## config.mk

```make
export PLATFORM = ihp-sg13g2
export DESIGN_NAME = cen_sequencer_flat
export DESIGN_NICKNAME = d
export VERILOG_FILES = /design/src/rtl/cen_pkg.sv /design/src/rtl/cen_sequencer_if.sv /design/src/rtl/cen_rd_pipe.sv /design/src/rtl/cen_sequencer.sv /design/src/flat_wrapper.sv
export SDC_FILE = /design/constraint.sdc
export NUM_CORES = 1
export LEC_CHECK = 0
export BUFFER_PORTS_ARGS = -buffer_cell sg13g2_buf_4
export CORE_MARGIN = 22
export CORE_UTILIZATION = 56
export CTS_CLUSTER_SIZE = 7
export DETAILED_ROUTE_END_ITERATION = 16
export PLACE_DENSITY = 0.78
export SYNTH_ARGS = -nofsm -noshare
export SYNTH_HDL_FRONTEND = slang
export SYNTH_SLANG_ARGS = --single-unit
```

## constraint.sdc

```tcl
create_clock -name clk -period 1.39 [get_ports clk]
set_input_delay 0 -clock clk [delete_from_list [all_inputs] [get_ports clk]]
set_output_delay 0 -clock clk [all_outputs]
set_load 0.01 [all_outputs]
```

## src/rtl/cen_pkg.sv

```systemverilog
// cen_pkg: shared types for the centering sequencer.
// State encoding and read-latency limits.
package cen_pkg;

  typedef enum logic [2:0] {
    S_IDLE      = 3'd0,
    S_SUM       = 3'd1,
    S_SUM_FLUSH = 3'd2,
    S_DIV       = 3'd3,
    S_SUB       = 3'd4,
    S_SUB_FLUSH = 3'd5,
    S_DONE      = 3'd6
  } state_t;

  localparam int RD_LAT_MAX = 4;
  localparam int FL_W = $clog2(RD_LAT_MAX) + 1;

endpackage

```

## src/rtl/cen_sequencer_if.sv

```systemverilog
// cen_sequencer_if: control bundle between sequencer and datapath.
// out_ready exists only when CEN_STALL_EN is defined.
interface cen_sequencer_if #(
  parameter int ADDR_W = 10
);

  logic              go;
  logic              busy;
  logic              done;
  logic              mem_rd;
  logic [ADDR_W-1:0] mem_addr;
  logic              acc_clr;
  logic              en_sum;
  logic              div_start;
  logic              div_done;
  logic              en_sub;
  logic              out_valid;
  logic              out_last;
`ifdef CEN_STALL_EN
  logic              out_ready;
`endif

  modport master (
`ifdef CEN_STALL_EN
    input  out_ready,
`endif
    input  go,
    input  div_done,
    output busy,
    output done,
    output mem_rd,
    output mem_addr,
    output acc_clr,
    output en_sum,
    output div_start,
    output en_sub,
    output out_valid,
    output out_last
  );

  modport slave (
`ifdef CEN_STALL_EN
    output out_ready,
`endif
    output go,
    output div_done,
    input  busy,
    input  done,
    input  mem_rd,
    input  mem_addr,
    input  acc_clr,
    input  en_sum,
    input  div_start,
    input  en_sub,
    input  out_valid,
    input  out_last
  );

endinterface

```

## src/rtl/cen_rd_pipe.sv

```systemverilog
// cen_rd_pipe: valid delay line matching the sample RAM read latency.
// Advances only when enabled; clr_i empties it synchronously.
module cen_rd_pipe #(
  parameter int RD_LAT = 1
) (
  input  logic clk,
  input  logic clr_i,
  input  logic adv_i,
  input  logic vld_i,
  output logic vld_o
);

  logic [RD_LAT-1:0] v_q;
  logic [RD_LAT-1:0] v_d;

  // Shift the read strobe one stage toward the output
  always_comb begin
    v_d = v_q;
    v_d[0] = vld_i;
    for (int i = 1; i < RD_LAT; i++) begin
      v_d[i] = v_q[i-1];
    end
  end

  // Hold contents while stalled, empty on clear
  always_ff @(posedge clk) begin
    if (clr_i) begin
      v_q <= '0;
    end else if (adv_i) begin
      v_q <= v_d;
    end
  end

  assign vld_o = v_q[RD_LAT-1];

endmodule

```

## src/rtl/cen_sequencer.sv

```systemverilog
// cen_sequencer: single-clock enable sequencer for the centering datapath.
// Build option CEN_STALL_EN adds out_ready backpressure on the subtract pass.
module cen_sequencer
  import cen_pkg::*;
#(
  parameter int N_SAMPLES = 1024,
  parameter int ADDR_W    = 10,
  parameter int RD_LAT    = 1
) (
  input logic            clk,
  input logic            rst,
  cen_sequencer_if.master bus
);

  localparam logic [ADDR_W-1:0] LAST_A = ADDR_W'(N_SAMPLES - 1);
  localparam logic [FL_W-1:0]   LAST_F = FL_W'(RD_LAT - 1);

  state_t            state_q;
  logic [ADDR_W-1:0] addr_q;
  logic [FL_W-1:0]   fl_q;
  logic              mem_rd_q;
  logic              acc_clr_q;
  logic              div_start_q;
  logic              done_q;
  logic              busy_q;

  logic pipe_v;
  logic in_sum;
  logic in_sub;
  logic stall;

  assign in_sum = (state_q == S_SUM) ||
                  (state_q == S_SUM_FLUSH);
  assign in_sub = (state_q == S_SUB) ||
                  (state_q == S_SUB_FLUSH);

`ifdef CEN_STALL_EN
  assign stall = in_sub && pipe_v && !bus.out_ready;
`else
  assign stall = 1'b0;
`endif

  cen_rd_pipe #(
    .RD_LAT(RD_LAT)
  ) u_pipe (
    .clk   (clk),
    .clr_i (rst),
    .adv_i (!stall),
    .vld_i (mem_rd_q),
    .vld_o (pipe_v)
  );

  // Frame sequencing FSM; strobes are registered from the next state
  always_ff @(posedge clk) begin
    if (rst) begin
      state_q     <= S_IDLE;
      addr_q      <= '0;
      fl_q        <= '0;
      mem_rd_q    <= 1'b0;
      acc_clr_q   <= 1'b0;
      div_start_q <= 1'b0;
      done_q      <= 1'b0;
      busy_q      <= 1'b0;
    end else begin
      acc_clr_q   <= 1'b0;
      div_start_q <= 1'b0;
      done_q      <= 1'b0;
      unique case (state_q)
        S_IDLE: begin
          if (bus.go) begin
            state_q   <= S_SUM;
            busy_q    <= 1'b1;
            mem_rd_q  <= 1'b1;
            addr_q    <= '0;
            acc_clr_q <= 1'b1;
          end
        end
        S_SUM: begin
          if (addr_q == LAST_A) begin
            state_q  <= S_SUM_FLUSH;
            mem_rd_q <= 1'b0;
            fl_q     <= '0;
          end else begin
            addr_q <= addr_q + ADDR_W'(1);
          end
        end
        S_SUM_FLUSH: begin
          if (fl_q == LAST_F) begin
            state_q     <= S_DIV;
            div_start_q <= 1'b1;
          end else begin
            fl_q <= fl_q + FL_W'(1);
          end
        end
        S_DIV: begin
          if (bus.div_done) begin
            state_q  <= S_SUB;
            mem_rd_q <= 1'b1;
            addr_q   <= '0;
          end
        end
        S_SUB: begin
          if (!stall) begin
            if (addr_q == LAST_A) begin
              state_q  <= S_SUB_FLUSH;
              mem_rd_q <= 1'b0;
              fl_q     <= '0;
            end else begin
              addr_q <= addr_q + ADDR_W'(1);
            end
          end
        end
        S_SUB_FLUSH: begin
          if (!stall) begin
            if (fl_q == LAST_F) begin
              state_q <= S_DONE;
              done_q  <= 1'b1;
            end else begin
              fl_q <= fl_q + FL_W'(1);
            end
          end
        end
        S_DONE: begin
          state_q <= S_IDLE;
          busy_q  <= 1'b0;
        end
        default: begin
          state_q  <= S_IDLE;
          busy_q   <= 1'b0;
          mem_rd_q <= 1'b0;
        end
      endcase
    end
  end

  assign bus.busy      = busy_q;
  assign bus.done      = done_q;
  assign bus.mem_rd    = mem_rd_q;
  assign bus.mem_addr  = addr_q;
  assign bus.acc_clr   = acc_clr_q;
  assign bus.div_start = div_start_q;
  assign bus.en_sum    = in_sum && pipe_v;
  assign bus.en_sub    = in_sub && pipe_v;
  assign bus.out_valid = in_sub && pipe_v;
  assign bus.out_last  = (state_q == S_SUB_FLUSH) &&
                         (fl_q == LAST_F) && pipe_v;

endmodule

```

## src/flat_wrapper.sv

```systemverilog
// flat-port wrapper written by rule: the top's interface ports become plain ports
module cen_sequencer_flat import cen_pkg::*;
#(
  parameter int N_SAMPLES = 1024,
  parameter int ADDR_W    = 10,
  parameter int RD_LAT    = 1
)
  (clk, rst, bus_go, bus_div_done, bus_busy, bus_done, bus_mem_rd, bus_mem_addr, bus_acc_clr, bus_en_sum, bus_div_start, bus_en_sub, bus_out_valid, bus_out_last);
  cen_sequencer_if #(.ADDR_W(ADDR_W)) bus_i ();
  input logic clk;
  input logic rst;
  input wire logic [$bits(bus_i.go)-1:0] bus_go;
  input wire logic [$bits(bus_i.div_done)-1:0] bus_div_done;
  output wire logic [$bits(bus_i.busy)-1:0] bus_busy;
  output wire logic [$bits(bus_i.done)-1:0] bus_done;
  output wire logic [$bits(bus_i.mem_rd)-1:0] bus_mem_rd;
  output wire logic [$bits(bus_i.mem_addr)-1:0] bus_mem_addr;
  output wire logic [$bits(bus_i.acc_clr)-1:0] bus_acc_clr;
  output wire logic [$bits(bus_i.en_sum)-1:0] bus_en_sum;
  output wire logic [$bits(bus_i.div_start)-1:0] bus_div_start;
  output wire logic [$bits(bus_i.en_sub)-1:0] bus_en_sub;
  output wire logic [$bits(bus_i.out_valid)-1:0] bus_out_valid;
  output wire logic [$bits(bus_i.out_last)-1:0] bus_out_last;
  assign bus_i.go = bus_go;
  assign bus_i.div_done = bus_div_done;
  assign bus_busy = bus_i.busy;
  assign bus_done = bus_i.done;
  assign bus_mem_rd = bus_i.mem_rd;
  assign bus_mem_addr = bus_i.mem_addr;
  assign bus_acc_clr = bus_i.acc_clr;
  assign bus_en_sum = bus_i.en_sum;
  assign bus_div_start = bus_i.div_start;
  assign bus_en_sub = bus_i.en_sub;
  assign bus_out_valid = bus_i.out_valid;
  assign bus_out_last = bus_i.out_last;
  cen_sequencer #(.N_SAMPLES(N_SAMPLES), .ADDR_W(ADDR_W), .RD_LAT(RD_LAT)) u_core (.clk(clk), .rst(rst), .bus(bus_i));
endmodule
```

==> run summary <==
Outcome: finished clean
Ys Warns: 1
Final hold vios: 0
I/O Pins: 23
Maximum clock insertion buffer count: 2
Bufs and invs on worst path: 0
Via count: 1213
Synth Cell Area: 0.00230 sq mm
Post-synthesis compound-gate area fraction: 12.8%
Sw Pwr: 474 uW
Final #Nets: 212
Final setup TNS: 0 ns
Vias per inst: 5.83
Delay-heaviest family, CP: compound AO/OA/AOI/OAI gates
Largest family of logic cells by synthesized area: simple AND/OR/NAND/NOR gates
Synth area leaders: dfrbpq_1, o21ai_1, a21oi_1
Distinct cell type count after synthesis: 28
PostCTS Resize Cnt: 0
Drt pass-1 iters: 4
Mux cell area share after synthesis: 1.57%
Worst IR Drop VDD: 5.83 mV
CP startpoint kind: register
Worst EP required: 1.47 ns
Clock power share: 12.1%
Leakage: 77.4 nW
Sw frac: 27.6%
Int Power: 1.24 mW
Crit path DAT: 1.35 ns
Post-route setup slack: 0.116 ns
First-pass GRT wire length: 7.14 mm
Logic gate share of total power: 29.5%
HP Class: in -> reg
CP cell instances: nand4_1 > or4_1 > a221oi_1 > o21ai_1 > o21ai_1
H-Tree Depth: 2
Row count: 16
DIE HEIGHT: 108 um
Flop pwr share: 58.4%
Gp weighted congestion: 0.520
Period utilisation layout: 91.6%
Area leader, netlist: dfrbpq_1
Max Clk Rate: 785 MHz
Total grt overflow: 0
Max stage delay on crit path: 0.30 ns
Worst setup path class: reg -> reg
Top-area cell type share of the netlist area: 46.8%
Largest net degree at the start of global routing: 9
Final min period: 1.27 ns
Sequential fraction of the synthesis area: 46.8%
Kind of end point of the critical path: register
TritonCTS clock tree: done
Final setup viols: 0
Max-slew violations: 0
Area growth syn-to-layout: 25.9%
Post-Syn Instances: 151
Die area: 0.0117 sq mm
Xor and xnor fraction of the mapped netlist area: 2.52%
Port Buf Inserts: 22
Dpl ws: 0.133 ns
Worst path slowest cell: a221oi_1
Core Region: 0.00386 sq mm
Root buf cell: buf_2
CTS clk-pin slew, worst paths: 0.07 ns
Max cap viols: 0
Iter 0 DRT Violations: 71
Routed Antenna Nets: 0
Proportion of layout cells with a drive suffix above 1: 13.9%
RSZ-0062 raised after global routing: no
FF+latch count, synth: 22
Initial Utilization: 59.7%
Critical Path Fanout Max: 6
Final wirelength: 4.31 mm
Post-synthesis average cell area: 15.3 sq um
Core Util, Final: 75.1%
Routed len/inst: 20.7 um
Width of the die: 108 um
Tap cell count: 0
ANT cells: 0
Post-synthesis simple-gate area fraction: 32.0%
GRT Total Usage: 5.41%
Most used cell, CP: o21ai_1
Max-fanout violation count: 0
Clock sinks: 22
Power Density: 592 mW/mm^2
Slew @ Worst Pin: 0.283 ns
Number of antenna violations at the first check in global routing: 0
Clock skew: 0.00839 ns
Total CTS buffers: 5
Fillers: 174
Relative slew margins: 88.7%
Most frequent cells in the layout: buf_4, dfrbpq_1, tiehi
Vias in the first global route: 1153
Worst skew pair latency: 0.20 ns
Final HPWL from detailed placement: 3.42 mm
DRC violations left: 0
## final cells by class
class | instances | area, sq um | area share (%)
inverter | 6 | 32.7 | 1.13
tie | 22 | 160 | 5.50
multi-input combinational | 114 | 1130 | 38.9
timing repair buffer | 37 | 446 | 15.4
sequential | 22 | 1080 | 37.1
clock buffer | 5 | 45.4 | 1.56
clock inverter | 2 | 10.9 | 0.375
## sequential cells by signal (all words and copies together), names as in the netlist
signal and flops:
u_core.u_pipe.vld_o 1, u_core.bus.done 1, u_core.fl_q 3, u_core.bus.acc_clr 1, u_core.bus.div_start 1, u_core.bus.mem_addr 10, u_core.bus.busy 1, u_core.state_q 3
u_core.bus.mem_rd 1
## stage by stage
step	std cells	instance area (sq um)	power, mW	hold WS (ns)
global placement	199	2810	1.51	0.142
finish	208	2900	1.72	0.0999
detailed placement	199	2810	1.51	0.146
CTS	208	2900	1.72	0.0818
floorplan	172	2460	1.35	0.104
global route	208	2900	1.82	0.0835
## cell families after synthesis
kind of cell / count (synthesis)
AND/OR/NAND/NOR: 77
XOR/XNOR: 4
AO/OA/AOI/OAI: 31
multiplexers: 2
buffers and inverters: 14
other: 1
flip-flops: 22
## worst reg2reg max path: cells and delay by family (launching register included)
family             cells  stage delay [ns]
AOI/OAI and AO/OA      3             0.48
DFF                    1             0.25
and+or+nand+nor        2             0.43
## metal layers
metal | part of all wire (%) | vias up | track usage, % | wire length, um
Metal1 | - | 634 | - | -
Metal3 | 44 | 30 | 8.12 | 1880
Metal4 | 3.9 | 0 | 0 | 167
Metal2 | 52 | 549 | 14.3 | 2260
Metal5 | 0 | - | 0 | 0
## path summary, 6_finish.rpt
| kind | endpoint | start | slack (ns) | depth (start not counted) |
|---|---|---|---|---|
| setup / recovery | u_core.bus.mem_addr[1] | u_core.bus.mem_addr[2] | 0.12 | 5 |
| hold / removal | u_core.state_q[2] | bus_div_done | 0.1 | 4 |
| setup reg to reg | u_core.bus.mem_addr[1] | u_core.bus.mem_addr[2] | 0.12 | 5 |
| hold reg to reg | u_core.u_pipe.vld_o | u_core.bus.mem_rd | 0.31 | 1 |
## synth_stat cells
cell      instances
dfrbpq_1         22
a21oi_1          11
nand2_1          10
and4_1            1
and3_1            4
nor2b_1           7
or3_1             2
or4_1             2
nor3_1           11
nor2_1           10
nor4_2            1
a21o_1            2
and2_1            6
or2_1             2
o21ai_1          16
or3_2             1
tiehi             1
buf_1             8
a22oi_1           1
inv_1             6
nand3_1           7
mux2_1            2
nand2b_1          6
a221oi_1          1
nor4_1            1
xnor2_1           4
nand4_1           2
nand3b_1          4
## power by group through the flow
stage	combinational [mW]	clock (mW)	sequential [mW]
3_3_place_gp	0.489	0	1.02
5_1_grt	0.566	0.249	1.00
2_1_floorplan	0.338	0	1.01
4_1_cts	0.504	0.218	1.00
3_5_place_dp	0.495	0	1.02
6_report	0.507	0.208	1.00
## repair_timing
item / CTS / global route
endpoints found under the hold margin: 2 / 0
hold buffers: 2 / 0
setup buffers: 0 / 0
(Power assumes the default switching activity.)
